The PDK used here is IHP SG13G2 with a modified .lib file: the timing, capacitance and power values were changed, while the .lef, .gds and wire RC files are unchanged. All results below are for the modified .lib, and differ from what the original PDK gives.

<file path="src/rtl/risc_pkg.sv">
// Shared scoreboard types: the in-flight slot record, default register count
// and the small match / range helpers used by the scoreboard and its matcher.
package risc_pkg;

  localparam int DEFAULT_NUM_REGS = 16;
  localparam int REG_AW           = $clog2(DEFAULT_NUM_REGS);

  typedef struct packed {
    logic              valid;
    logic              we;
    logic [REG_AW-1:0] idx;
    logic              fwe;
  } sb_slot_t;

  localparam sb_slot_t SLOT_EMPTY = '{valid: 1'b0, we: 1'b0, idx: {REG_AW{1'b0}}, fwe: 1'b0};

  // A slot blocks a register read only if it will write that register; in
  // flag mode only the flag-write bit matters.
  function automatic logic slot_hit(input sb_slot_t s, input logic [REG_AW-1:0] idx,
                                    input logic match_flag);
    slot_hit = s.valid & (match_flag ? s.fwe : (s.we & (s.idx == idx)));
  endfunction

  function automatic logic idx_in_range(input logic [31:0] v, input int n);
    idx_in_range = (v < 32'(n));
  endfunction

endpackage

</file>
<file path="src/rtl/risc_sb_match.sv">
// Compares one source index (or the flags) against every slot of a slot
// array and reports whether any in-flight instruction will write it.
module risc_sb_match
  import risc_pkg::*;
#(
  parameter int DEPTH      = 3,
  parameter bit MATCH_FLAG = 1'b0
) (
  input  sb_slot_t [DEPTH-1:0] slots,
  input  logic [REG_AW-1:0]    idx,
  output logic                 hit
);

  always_comb begin
    hit = 1'b0;
    for (int i = 0; i < DEPTH; i++) begin
      hit = hit | slot_hit(slots[i], idx, MATCH_FLAG);
    end
  end

endmodule

</file>
<file path="src/rtl/risc_scoreboard.sv">
// Fixed-latency issue scoreboard: a WB_LAT-deep shift line of in-flight
// writes drives busy/flag_busy and the OF stall. Optional SCOREBOARD_PERF_EN
// adds a saturating stall_cycles counter.
module risc_scoreboard
  import risc_pkg::*;
#(
  parameter int  NUM_REGS    = DEFAULT_NUM_REGS,
  parameter int  WB_LAT      = 3,
  parameter int  NUM_SRC     = 2,
  parameter int  FLUSH_SLOTS = 2,
  localparam int AW          = $clog2(NUM_REGS)
) (
  input  logic                    clk,
  input  logic                    reset,
  input  logic                    issue_valid,
  input  logic                    dst_we,
  input  logic [AW-1:0]           dst_idx,
  input  logic [NUM_SRC-1:0]      src_valid,
  input  logic [NUM_SRC*AW-1:0]   src_idx,
  input  logic                    flag_we,
  input  logic                    flag_rd,
  input  logic                    flush,
  output logic                    stall,
  output logic                    issue_fire,
  output logic [NUM_REGS-1:0]     busy,
  output logic                    flag_busy
`ifdef SCOREBOARD_PERF_EN
  ,
  output logic [31:0]             stall_cycles
`endif
);

  sb_slot_t [WB_LAT-1:0] slots;
  sb_slot_t [WB_LAT-1:0] next_slots;
  sb_slot_t [WB_LAT-1:0] haz_slots;
  sb_slot_t              new_slot;
  logic [NUM_SRC-1:0]    src_hit;
  logic [NUM_SRC-1:0]    src_stall;
  logic                  flag_hit;

  always_comb begin
    if (issue_fire) begin
      new_slot = '{valid: 1'b1, we: dst_we, idx: REG_AW'(dst_idx), fwe: flag_we};
    end else begin
      new_slot = SLOT_EMPTY;
    end
  end

  // Flush kills the youngest FLUSH_SLOTS entries as they move down the line.
  always_comb begin
    next_slots    = slots;
    next_slots[0] = new_slot;
    for (int i = 1; i < WB_LAT; i++) begin
      if (flush && ((i - 1) < FLUSH_SLOTS)) begin
        next_slots[i] = SLOT_EMPTY;
      end else begin
        next_slots[i] = slots[i-1];
      end
    end
  end

  always_ff @(posedge clk or posedge reset) begin
    if (reset) begin
      slots <= {WB_LAT{SLOT_EMPTY}};
    end else begin
      slots <= next_slots;
    end
  end

  always_comb begin
    busy      = {NUM_REGS{1'b0}};
    flag_busy = 1'b0;
    for (int s = 0; s < WB_LAT; s++) begin
      flag_busy = flag_busy | (slots[s].valid & slots[s].fwe);
      for (int r = 0; r < NUM_REGS; r++) begin
        busy[r] = busy[r] | (slots[s].valid & slots[s].we & (slots[s].idx == REG_AW'(r)));
      end
    end
  end

  // The oldest slot is in writeback and its result is readable this cycle,
  // so only the younger WB_LAT-1 slots can block an operand read.
  always_comb begin
    haz_slots           = slots;
    haz_slots[WB_LAT-1] = SLOT_EMPTY;
  end

  for (genvar k = 0; k < NUM_SRC; k++) begin : g_src
    risc_sb_match #(.DEPTH(WB_LAT), .MATCH_FLAG(1'b0)) u_match (
      .slots (haz_slots),
      .idx   (REG_AW'(src_idx[k*AW +: AW])),
      .hit   (src_hit[k])
    );
    assign src_stall[k] = src_valid[k] & src_hit[k]
                        & idx_in_range(32'(src_idx[k*AW +: AW]), NUM_REGS);
  end

  risc_sb_match #(.DEPTH(WB_LAT), .MATCH_FLAG(1'b1)) u_flag_match (
    .slots (haz_slots),
    .idx   ({REG_AW{1'b0}}),
    .hit   (flag_hit)
  );

  always_comb begin
    if (issue_valid) begin
      stall = (|src_stall) | (flag_rd & flag_hit);
    end else begin
      stall = 1'b0;
    end
  end

  assign issue_fire = issue_valid & ~stall & ~flush;

`ifdef SCOREBOARD_PERF_EN
  always_ff @(posedge clk or posedge reset) begin
    if (reset) begin
      stall_cycles <= 32'h0000_0000;
    end else if (stall && (stall_cycles != 32'hFFFF_FFFF)) begin
      stall_cycles <= stall_cycles + 32'd1;
    end
  end
`endif

endmodule

</file>
<file path="config.mk">
export PLATFORM = ihp-sg13g2
export DESIGN_NAME = risc_scoreboard
export DESIGN_NICKNAME = d
export VERILOG_FILES = /design/src/rtl/risc_pkg.sv /design/src/rtl/risc_sb_match.sv /design/src/rtl/risc_scoreboard.sv
export SDC_FILE = /design/constraint.sdc
export NUM_CORES = 1
export LEC_CHECK = 0
export BUFFER_PORTS_ARGS = -buffer_cell sg13g2_buf_2
export CAP_MARGIN = 20
export CORE_AREA = 25 25 101 104
export DETAILED_ROUTE_END_ITERATION = 8
export DIE_AREA = 0 0 126 129
export LIB_FILES = /design/modified/sg13g2_stdcell_typ_1p20V_25C.lib
export PLACE_DENSITY_LB_ADDON = 0.12
export SLEW_MARGIN = 20
export SYNTH_ARGS = -nofsm -noshare
export SYNTH_HDL_FRONTEND = slang
export SYNTH_HIERARCHICAL = 1
export SYNTH_SLANG_ARGS = --single-unit
</file>
<file path="constraint.sdc">
create_clock -name clk -period 1.7 [get_ports clk]
set_input_delay 0.085 -clock clk [delete_from_list [all_inputs] [get_ports clk]]
set_output_delay 0.085 -clock clk [all_outputs]
set_load 0.02 [all_outputs]
</file>
<file path="ihp-sg13g2_excerpts/config.mk">
# Excerpt of ihp-sg13g2/config.mk
# The design's config.mk overrides what is set with ?=.
export DONT_USE_CELLS += \
sg13g2_lgcp_1 \
sg13g2_sighold \
sg13g2_slgcp_1 \
sg13g2_dfrbp_2
export MIN_ROUTING_LAYER    ?= Metal2
export MAX_ROUTING_LAYER    ?= Metal5
</file>
<file path="ihp-sg13g2_excerpts/tech.lef">
# Excerpt of ihp-sg13g2/lef/sg13g2_tech.lef
LAYER Metal2
  TYPE ROUTING ;
  DIRECTION VERTICAL ;
  PITCH 0.48 ;
  WIDTH 0.20 ;
END Metal2
LAYER Metal3
  TYPE ROUTING ;
  DIRECTION HORIZONTAL ;
  PITCH 0.42 ;
  WIDTH 0.20 ;
END Metal3
LAYER Metal4
  TYPE ROUTING ;
  DIRECTION VERTICAL ;
  PITCH 0.48 ;
  WIDTH 0.20 ;
END Metal4
LAYER Metal5
  TYPE ROUTING ;
  DIRECTION HORIZONTAL ;
  PITCH 0.42 ;
  WIDTH 0.20 ;
END Metal5
# Excerpt of ihp-sg13g2/lef/sg13g2_stdcell.lef
SITE CoreSite
  CLASS CORE ;
  SIZE 0.48 BY 3.78 ;
END CoreSite
</file>
<file path="ihp-sg13g2_excerpts/setRC.tcl">
# Excerpt of ihp-sg13g2/setRC.tcl
# kohm/um and pF/um, for estimates until the routed wires are extracted.
set_layer_rc -layer Metal2 -resistance 2.53519E-03 -capacitance 1.69121E-04
set_layer_rc -layer Metal3 -resistance 1.54329E-03 -capacitance 1.82832E-04
set_layer_rc -layer Metal4 -resistance 6.31424E-04 -capacitance 1.66454E-04
set_layer_rc -layer Metal5 -resistance 6.84051E-04 -capacitance 8.57431E-05
set_wire_rc -signal -resistance 2.07259E-03 -capacitance 1.73072E-04
set_wire_rc -clock -resistance 2.48603E-03 -capacitance 1.44812E-04
</file>
<file path="ihp-sg13g2_excerpts/modified/cells.lib">
/* modified .lib (not the original values) */
/* An excerpt, not the whole library; the values are the modified ones that the flow read. It holds,
   for a selection of cell families, the type with the most instances after synthesis. Some cells of
   the worst setup path after layout are included. Delay tables are given for some arcs of that
   path, cut to the rows and columns near its slews and loads. Of an arc's conditions, only those
   that set its delay on the path are kept. Further tables are examples, with their first few index
   points only. Everything else is left out. */
/* /design/modified/sg13g2_stdcell_typ_1p20V_25C.lib (modified) */
library (sg13g2_stdcell_typ_1p20V_25C) {
  delay_model : table_lookup;
  capacitive_load_unit (1,pf);
  leakage_power_unit : "1pW";
  time_unit : "1ns";
  voltage_unit : "1V";
  nom_voltage : 1.2;
  power_lut_template (POWER_7x7ds1) {
    variable_1 : input_transition_time;
    variable_2 : total_output_net_capacitance;
  }
  lu_table_template (TIMING_DELAY_7x7ds1) {
    variable_1 : input_net_transition;
    variable_2 : total_output_net_capacitance;
  }
  power_lut_template (passive_POWER_7x1ds1) {
    variable_1 : input_transition_time;
  }
  cell (sg13g2_a21oi_2) {
    area : 14.5152;
    pin (Y) {
      direction : "output";
      function : "!((A1*A2)+B1)";
      timing () {
        related_pin : "A1";
        timing_sense : negative_unate;
        timing_type : combinational;
        cell_rise (TIMING_DELAY_7x7ds1) {
          index_1 ("0.0186, 0.0966");
          index_2 ("0.001, 0.0468, 0.078");
          values ( \
            "0.0776943, 0.324906, 0.489584", \
            "0.122482, 0.383825, 0.54934" \
          );
        }
      }
    }
    pin (A1) {
      direction : "input";
      capacitance : 0.00575491;
    }
    pin (A2) {
      direction : "input";
      capacitance : 0.00601948;
    }
    pin (B1) {
      direction : "input";
      capacitance : 0.00558371;
    }
  }
  cell (sg13g2_a22oi_1) {
    area : 10.8486;
    cell_leakage_power : 116.647;
    pin (Y) {
      direction : "output";
      function : "!((A1*A2)+(B1*B2))";
    }
    pin (A1) {
      direction : "input";
      capacitance : 0.00307257;
    }
    pin (A2) {
      direction : "input";
      capacitance : 0.00306473;
    }
    pin (B1) {
      direction : "input";
      capacitance : 0.00300749;
    }
    pin (B2) {
      direction : "input";
      capacitance : 0.00298524;
    }
  }
  cell (sg13g2_and2_1) {
    area : 9.072;
    cell_leakage_power : 125.225;
    pin (X) {
      direction : "output";
      function : "(A*B)";
      timing () {
        related_pin : "A";
        timing_sense : positive_unate;
        timing_type : combinational;
        cell_rise (TIMING_DELAY_7x7ds1) {
          index_1 ("0.0186, 0.0966");
          index_2 ("0.001, 0.0234");
          values ( \
            "0.0961314, 0.195869", \
            "0.142806, 0.243955" \
          );
        }
      }
    }
    pin (A) {
      direction : "input";
      capacitance : 0.00226288;
    }
    pin (B) {
      direction : "input";
      capacitance : 0.00225715;
    }
  }
  cell (sg13g2_buf_2) {
    area : 9.072;
    cell_leakage_power : 190.622;
    pin (X) {
      direction : "output";
      function : "A";
    }
    pin (A) {
      direction : "input";
      capacitance : 0.00243591;
    }
  }
  cell (sg13g2_buf_8) {
    area : 23.5872;
    pin (X) {
      direction : "output";
      function : "A";
      timing () {
        related_pin : "A";
        timing_sense : positive_unate;
        timing_type : combinational;
        cell_rise (TIMING_DELAY_7x7ds1) {
          index_1 ("0.0966, 0.174");
          index_2 ("0.001, 0.1872");
          values ( \
            "0.165811, 0.29682", \
            "0.209349, 0.343833" \
          );
        }
      }
    }
    pin (A) {
      direction : "input";
      capacitance : 0.00796618;
    }
  }
  cell (sg13g2_dfrbpq_1) {
    area : 48.9888;
    cell_leakage_power : 576.883;
    pin (Q) {
      direction : "output";
      function : "IQ";
    }
    pin (CLK) {
      direction : "input";
      capacitance : 0.00249271;
      internal_power () {
        rise_power (passive_POWER_7x1ds1) {
          index_1 ("0.0186, 0.0966");
          values ( \
            "0.0082851, 0.00799537" \
          );
        }
      }
    }
    pin (D) {
      direction : "input";
      capacitance : 0.00127766;
    }
    pin (RESET_B) {
      direction : "input";
      capacitance : 0.00457799;
    }
    ff (IQ,IQN) {
      clear : "RESET_B'";
      clocked_on : "CLK";
      next_state : "D";
    }
  }
  cell (sg13g2_dfrbpq_2) {
    area : 50.8032;
    pin (Q) {
      direction : "output";
      function : "IQ";
      timing () {
        related_pin : "CLK";
        timing_sense : non_unate;
        timing_type : rising_edge;
        cell_fall (TIMING_DELAY_7x7ds1) {
          index_1 ("0.0186, 0.0966");
          index_2 ("0.001, 0.0468");
          values ( \
            "0.230178, 0.316253", \
            "0.282035, 0.36801" \
          );
        }
      }
    }
    pin (CLK) {
      direction : "input";
      capacitance : 0.00250115;
    }
    pin (D) {
      direction : "input";
      capacitance : 0.00128095;
    }
    pin (RESET_B) {
      direction : "input";
      capacitance : 0.00461765;
    }
    ff (IQ,IQN) {
      clear : "RESET_B'";
      clocked_on : "CLK";
      next_state : "D";
    }
  }
  cell (sg13g2_inv_1) {
    area : 5.4432;
    cell_leakage_power : 44.7323;
    pin (Y) {
      direction : "output";
      function : "!(A)";
      timing () {
        related_pin : "A";
        timing_sense : negative_unate;
        timing_type : combinational;
        cell_rise (TIMING_DELAY_7x7ds1) {
          index_1 ("0.0186, 0.0966");
          index_2 ("0.001, 0.0234");
          values ( \
            "0.0246776, 0.101876", \
            "0.0478001, 0.152855" \
          );
        }
      }
    }
    pin (A) {
      direction : "input";
      capacitance : 0.00237998;
    }
  }
  cell (sg13g2_nand2_1) {
    area : 7.2576;
    cell_leakage_power : 73.121;
    pin (Y) {
      direction : "output";
      function : "!(A*B)";
    }
    pin (A) {
      direction : "input";
      capacitance : 0.00366513;
    }
    pin (B) {
      direction : "input";
      capacitance : 0.00378221;
    }
  }
  cell (sg13g2_nand3_1) {
    area : 9.072;
    pin (Y) {
      direction : "output";
      function : "!(A*B*C)";
      timing () {
        related_pin : "C";
        timing_sense : negative_unate;
        timing_type : combinational;
        cell_rise (TIMING_DELAY_7x7ds1) {
          index_1 ("0.0966, 0.174");
          index_2 ("0.001, 0.0234");
          values ( \
            "0.0759569, 0.171698", \
            "0.097514, 0.215494" \
          );
        }
      }
    }
    pin (A) {
      direction : "input";
      capacitance : 0.00365731;
    }
    pin (B) {
      direction : "input";
      capacitance : 0.00382205;
    }
    pin (C) {
      direction : "input";
      capacitance : 0.00378355;
    }
  }
  cell (sg13g2_nor3_1) {
    area : 9.072;
    cell_leakage_power : 92.2316;
    pin (Y) {
      direction : "output";
      function : "!(A+B+C)";
      timing () {
        related_pin : "B";
        timing_sense : negative_unate;
        timing_type : combinational;
        cell_rise (TIMING_DELAY_7x7ds1) {
          index_1 ("0.0186, 0.0966");
          index_2 ("0.001, 0.0234");
          values ( \
            "0.0763218, 0.289077", \
            "0.103237, 0.319817" \
          );
        }
      }
      internal_power () {
        related_pin : "C";
        rise_power (POWER_7x7ds1) {
          index_1 ("0.0186, 0.0966, 0.174");
          index_2 ("0.001, 0.0234");
          values ( \
            "0.00313807, 0.00348325", \
            "0.00299546, 0.00325662", \
            "0.00311987, 0.00319771" \
          );
        }
      }
    }
    pin (A) {
      direction : "input";
      capacitance : 0.0036734;
    }
    pin (B) {
      direction : "input";
      capacitance : 0.00368716;
    }
    pin (C) {
      direction : "input";
      capacitance : 0.00353649;
    }
  }
  cell (sg13g2_o21ai_1) {
    area : 9.072;
    cell_leakage_power : 83.5824;
    pin (Y) {
      direction : "output";
      function : "!((A1+A2)*B1)";
      timing () {
        related_pin : "A1";
        timing_sense : negative_unate;
        timing_type : combinational;
        cell_rise (TIMING_DELAY_7x7ds1) {
          index_1 ("0.0186, 0.0966");
          index_2 ("0.001, 0.0234, 0.039");
          values ( \
            "0.0989254, 0.330968, 0.489856", \
            "0.141115, 0.378927, 0.538235" \
          );
        }
      }
    }
    pin (A1) {
      direction : "input";
      capacitance : 0.00428187;
    }
    pin (A2) {
      direction : "input";
      capacitance : 0.00424256;
    }
    pin (B1) {
      direction : "input";
      capacitance : 0.00407623;
    }
  }
  cell (sg13g2_or3_1) {
    area : 12.7008;
    cell_leakage_power : 134.115;
    pin (X) {
      direction : "output";
      function : "(A+B+C)";
      timing () {
        related_pin : "A";
        timing_sense : positive_unate;
        timing_type : combinational;
        cell_rise (TIMING_DELAY_7x7ds1) {
          index_1 ("0.0186, 0.0966");
          index_2 ("0.001, 0.0234, 0.039");
          values ( \
            "0.0781132, 0.159958, 0.212847", \
            "0.127585, 0.209907, 0.262748" \
          );
        }
      }
    }
    pin (A) {
      direction : "input";
      capacitance : 0.00256829;
    }
    pin (B) {
      direction : "input";
      capacitance : 0.00250235;
    }
    pin (C) {
      direction : "input";
      capacitance : 0.00237905;
    }
  }
  cell (sg13g2_tielo) {
    area : 7.2576;
    cell_leakage_power : 42.229;
    pin (L_LO) {
      direction : "output";
      function : "0";
    }
  }
  cell (sg13g2_xor2_1) {
    area : 14.5152;
    cell_leakage_power : 170.032;
    pin (X) {
      direction : "output";
      function : "(A^B)";
      timing () {
        related_pin : "B";
        timing_sense : positive_unate;
        timing_type : combinational;
        when : "!A";
        cell_fall (TIMING_DELAY_7x7ds1) {
          index_1 ("0.0186, 0.0966");
          index_2 ("0.001, 0.0234");
          values ( \
            "0.0882513, 0.154645", \
            "0.122274, 0.190242" \
          );
        }
      }
      internal_power () {
        related_pin : "B";
        rise_power (POWER_7x7ds1) {
          index_1 ("0.0186, 0.0966, 0.174");
          index_2 ("0.001, 0.0234");
          values ( \
            "0.00534352, 0.00502866", \
            "0.00481949, 0.00477774", \
            "0.00470244, 0.00471837" \
          );
        }
      }
    }
    pin (A) {
      direction : "input";
      capacitance : 0.00620489;
    }
    pin (B) {
      direction : "input";
      capacitance : 0.00554646;
    }
  }
}
</file>
# results with the modified .lib
### Use of the excerpt's cells after synthesis

Instances and area
* nor3_1: number 36, area of all instances 326.6 µm²
* dfrbpq_1: number 21, area of all instances 1028.8 µm²
* xor2_1: number 18, area of all instances 261.3 µm²
* or3_1: number 12, area of all instances 152.4 µm²
* and2_1: number 8, area of all instances 72.6 µm²
* nand2_1: number 8, area of all instances 58.1 µm²
* a22oi_1: number 7, area of all instances 75.9 µm²
* inv_1: number 6, area of all instances 32.7 µm²
* nand3_1: number 5, area of all instances 45.4 µm²
* buf_2: number 4, area of all instances 36.3 µm²
* o21ai_1: number 4, area of all instances 36.3 µm²
* buf_8: number 3, area of all instances 70.8 µm²
* tielo: number 1, area of all instances 7.3 µm²
* types not in the excerpt (12): number 58, area of all instances 598.8 µm²
* total: number 191, area of all instances 2803.0 µm²

### Slew, load and delay along the final worst setup path

Loads are pin plus wire capacitance. Wire resistance can move a delay away from a plain table lookup.

* kind: register to output
* clock arrival at the launching flip-flop: 0.3538 ns

Arcs
* dfrbpq_2: arc CLK -> Q, edges rise -> fall, wire delay to the input 0.0000 ns, slew at the input 0.0714 ns, fanout 3, output load 0.0234 pF, cell delay 0.3071 ns
* xor2_1: arc B -> X, edges fall -> fall, wire delay to the input 0.0002 ns, slew at the input 0.0667 ns, fanout 1, output load 0.0079 pF, cell delay 0.1300 ns
* nor3_1: arc B -> Y, edges fall -> rise, wire delay to the input 0.0001 ns, slew at the input 0.0793 ns, fanout 1, output load 0.0081 pF, cell delay 0.1657 ns
* nand4_1: arc A -> Y, edges rise -> fall, wire delay to the input 0.0001 ns, slew at the input 0.1500 ns, fanout 1, output load 0.0041 pF, cell delay 0.1512 ns
* nand3_1: arc C -> Y, edges fall -> rise, wire delay to the input 0.0000 ns, slew at the input 0.1253 ns, fanout 1, output load 0.0078 pF, cell delay 0.1156 ns
* a22oi_1: arc A1 -> Y, edges rise -> fall, wire delay to the input 0.0001 ns, slew at the input 0.0842 ns, fanout 2, output load 0.0107 pF, cell delay 0.2112 ns
* buf_1: arc A -> X, edges fall -> fall, wire delay to the input 0.0002 ns, slew at the input 0.1663 ns, fanout 1, output load 0.0068 pF, cell delay 0.2098 ns
* a21oi_2: arc A1 -> Y, edges fall -> rise, wire delay to the input 0.0001 ns, slew at the input 0.0618 ns, fanout 1, output load 0.0107 pF, cell delay 0.1564 ns
* buf_8: arc A -> X, edges rise -> rise, wire delay to the input 0.0001 ns, slew at the input 0.1334 ns, fanout 1, output load 0.0235 pF, cell delay 0.2025 ns

* data arrival time: 2.0046 ns
* required time: 1.6150 ns
* slack: -0.3896 ns

# results with the modified .lib
==> impl_metrics.tcl <==
set metrics [dict create \
    drv_fanout 0 \
    first_pass_iters 4 \
    drive_gt1_share_pct 34.8 \
    worst_path_dominant_cell_family "simple AND/OR/NAND/NOR gates" \
    grt_max_degree 9 \
    powerDensity_nw_per_um2 198 \
    syn_inst 191 \
    hold_path_class "in2async" \
    ant_nets 0 \
    num_io_pins 40 \
    startpoint_type "flip-flop" \
    crit_slowest_cell "dfrbpq_2" \
    syn_area_per_cell_sq_um 14.7 \
    drv_slew 0 \
    clk_pin_slew_worst_paths_ns 0.08 \
    num_vias 1715 \
    required_ns 1.62 \
    worstPathCellList "xor2_1, nor3_1, nand4_1, nand3_1, a22oi_1, buf_1, a21oi_2, buf_8" \
    routed.top_layer "Metal4" \
    end_kind "output pin" \
    finalCritPeriodShare_pct 123 \
    root_buffer "buf_4" \
    die_y_microns 129 \
    reg2regPathDepth 9 \
    netlist_area_sq_um 2800 \
    synth_ff_type "dfrbpq_1" \
    clk_path_buf_depth 2 \
    metal2_length_microns 3630 \
    clk_latency_ns 0.36 \
    outcome "finished with violations" \
    ys_warn_count 6 \
    max_freq_mhz 479 \
    cp_data_arrival_time_ns 2.00 \
    r2r_start "haz_slots[3]" \
    relSlewSlack_pct 84.2 \
    numCtsBuffers 5 \
    initial_utilization_pct 49.2 \
    setup_slack_ns -0.390 \
    nWellTaps 0 \
    final_nets 296 \
    core_area_sq_um 5700 \
    fin_crit_ns 2.09 \
    grt_setup_unrepaired "true" \
    cts_sinks 21 \
    cts_tree "done" \
    gp_congestion 0.519 \
    crit_start "haz_slots[3]" \
    report.final.setup_viol 25 \
    skew_ns 0.00746 \
    worst-path-buf-inv 2 \
    ir_drop_mv 2.10 \
    fin_setup_tns_ns -5.82 \
    grt_pass1_vias 1668 \
    dp_hpwl_microns 5260 \
    wl_microns 7090 \
    tightest_slew_ns 0.395 \
    die_width_microns 126 \
    ys_seq_area_share_pct 36.7 \
    dr_wl_metal3_microns 2960 \
    fin_hold_ws_ns 0.159 \
    critical_path_class "reg2out" \
    drc 0 \
    violations "setup timing" \
    viasPerCell 6.21 \
    finalHoldViolCount 0 \
    ys_seq_elements 21 \
    layout_commonest_cell "buf_2" \
    wl_metal4_microns 502 \
    area_growth_pct 49.5 \
    io_buffers 39 \
    antenna_found_initial 0 \
    crit_path_max_incr_delay_ns 0.31 \
    mostFrequentLayoutCells "buf_2 (30), buf_8 (29), nor3_1 (25)" \
    dieArea_sq_um 16300 \
    power.leakage_uw 0.119 \
    rows 20 \
    grt_usage_pct 5.99 \
    htree_levels 2 \
    synth_cell_types 25 \
    grt_pass1_wl_microns 10800 \
    path_depth 8 \
    grt-ovfl-total 0 \
    critPathMaxFanout 3 \
    diodes 0 \
    maxCapViolations 0 \
    total_power_uw 828 \
    wl_per_cell_microns 25.7 \
    drt_iter0_markers 139 \
]
[layout make-up]
type | instances | area [sq um]
inverters | 6 | 32.7
multi-input cells | 151 | 1730
fillers | 245 | 1510
tie cells | 14 | 102
repair buffers | 76 | 1180
clock buffers | 8 | 99.8
flip-flops and latches | 21 | 1050
[flip-flops by register name, indices dropped and copies added, names as in the netlist]
signal and count:
slots 7, haz_slots 14
[per-stage QoR]
step,cells,utilization [%],setup slack (ns),area (sq um)
2_1_floorplan,204,-,0.0659,2900
3_3_place_gp,252,57.2,0.0450,3260
3_5_place_dp,252,57.2,-0.0389,3260
5_1_grt,276,73.6,-0.536,4190
6_report,276,73.6,-0.390,4190
4_1_cts,277,71.6,-0.319,4080
[cells by family after synthesis]
family	synth area share (%)
AOI/OAI and AO/OA	4.33
xor gates and xnor gates	12.4
buffers and inverters	6.54
DFF	36.7
other	0.259
and+or+nand+nor	39.7
[where the power goes]
group	internal, uW	switching (uW)
registers	510	12.1
logic	52.6	72.6
clock network	73.2	108
[final timing paths]
check,slack [ns],end
setup / recovery,-0.39,stall
hold / removal,0.16,haz_slots[9]
setup reg to reg,-0.32,haz_slots[5]
hold reg to reg,0.41,haz_slots[7]
max in group asynchronous,0.98,haz_slots[3]
min in group clk,0.34,haz_slots[6]
[worst register-to-register path, stage delays in order (launching register included)]
cell      delay [ns]
dfrbpq_2        0.32
xor2_1          0.15
nor3_1          0.08
nand4_1         0.06
nand3_1         0.15
a22oi_1         0.27
and4_2          0.39
buf_8           0.19
buf_16          0.13
and2_1          0.13
[Yosys cell counts, drive strengths merged, types with 5 or more instances]
library cell,n,share of area [%]
nand2b,6,1.9
inv,6,1.2
buf,12,5.4
nand3,5,1.6
and2,8,2.6
nor2b,16,5.2
a22oi,7,2.7
nand2,8,2.1
xor2,18,9.3
nand4,6,2.3
xnor2,6,3.1
dfrbpq,21,37
nor4,6,2.3
or3,12,5.4
nor3,36,12
[metal layers]
| metal | track usage, % | vias to the layer above |
|---|---|---|
| Metal3 | 8.82 | 91 |
| Metal2 | 15.9 | 783 |
| Metal5 | 0 | - |
| Metal4 | 0.207 | 0 |
| Metal1 | - | 841 |
[repair_timing]
| action | 4_1_cts | 5_1_grt |
|---|---|---|
| endpoints found under the hold margin | 8 | 0 |
| gates resized for setup | 64 | 18 |
| setup buffers | 10 | 3 |
| hold buffers | 7 | 0 |
| setup endpoints to repair | 24 | 25 |
| pin swaps | 26 | 16 |
No activity file was read; power rests on OpenSTA's default activity.
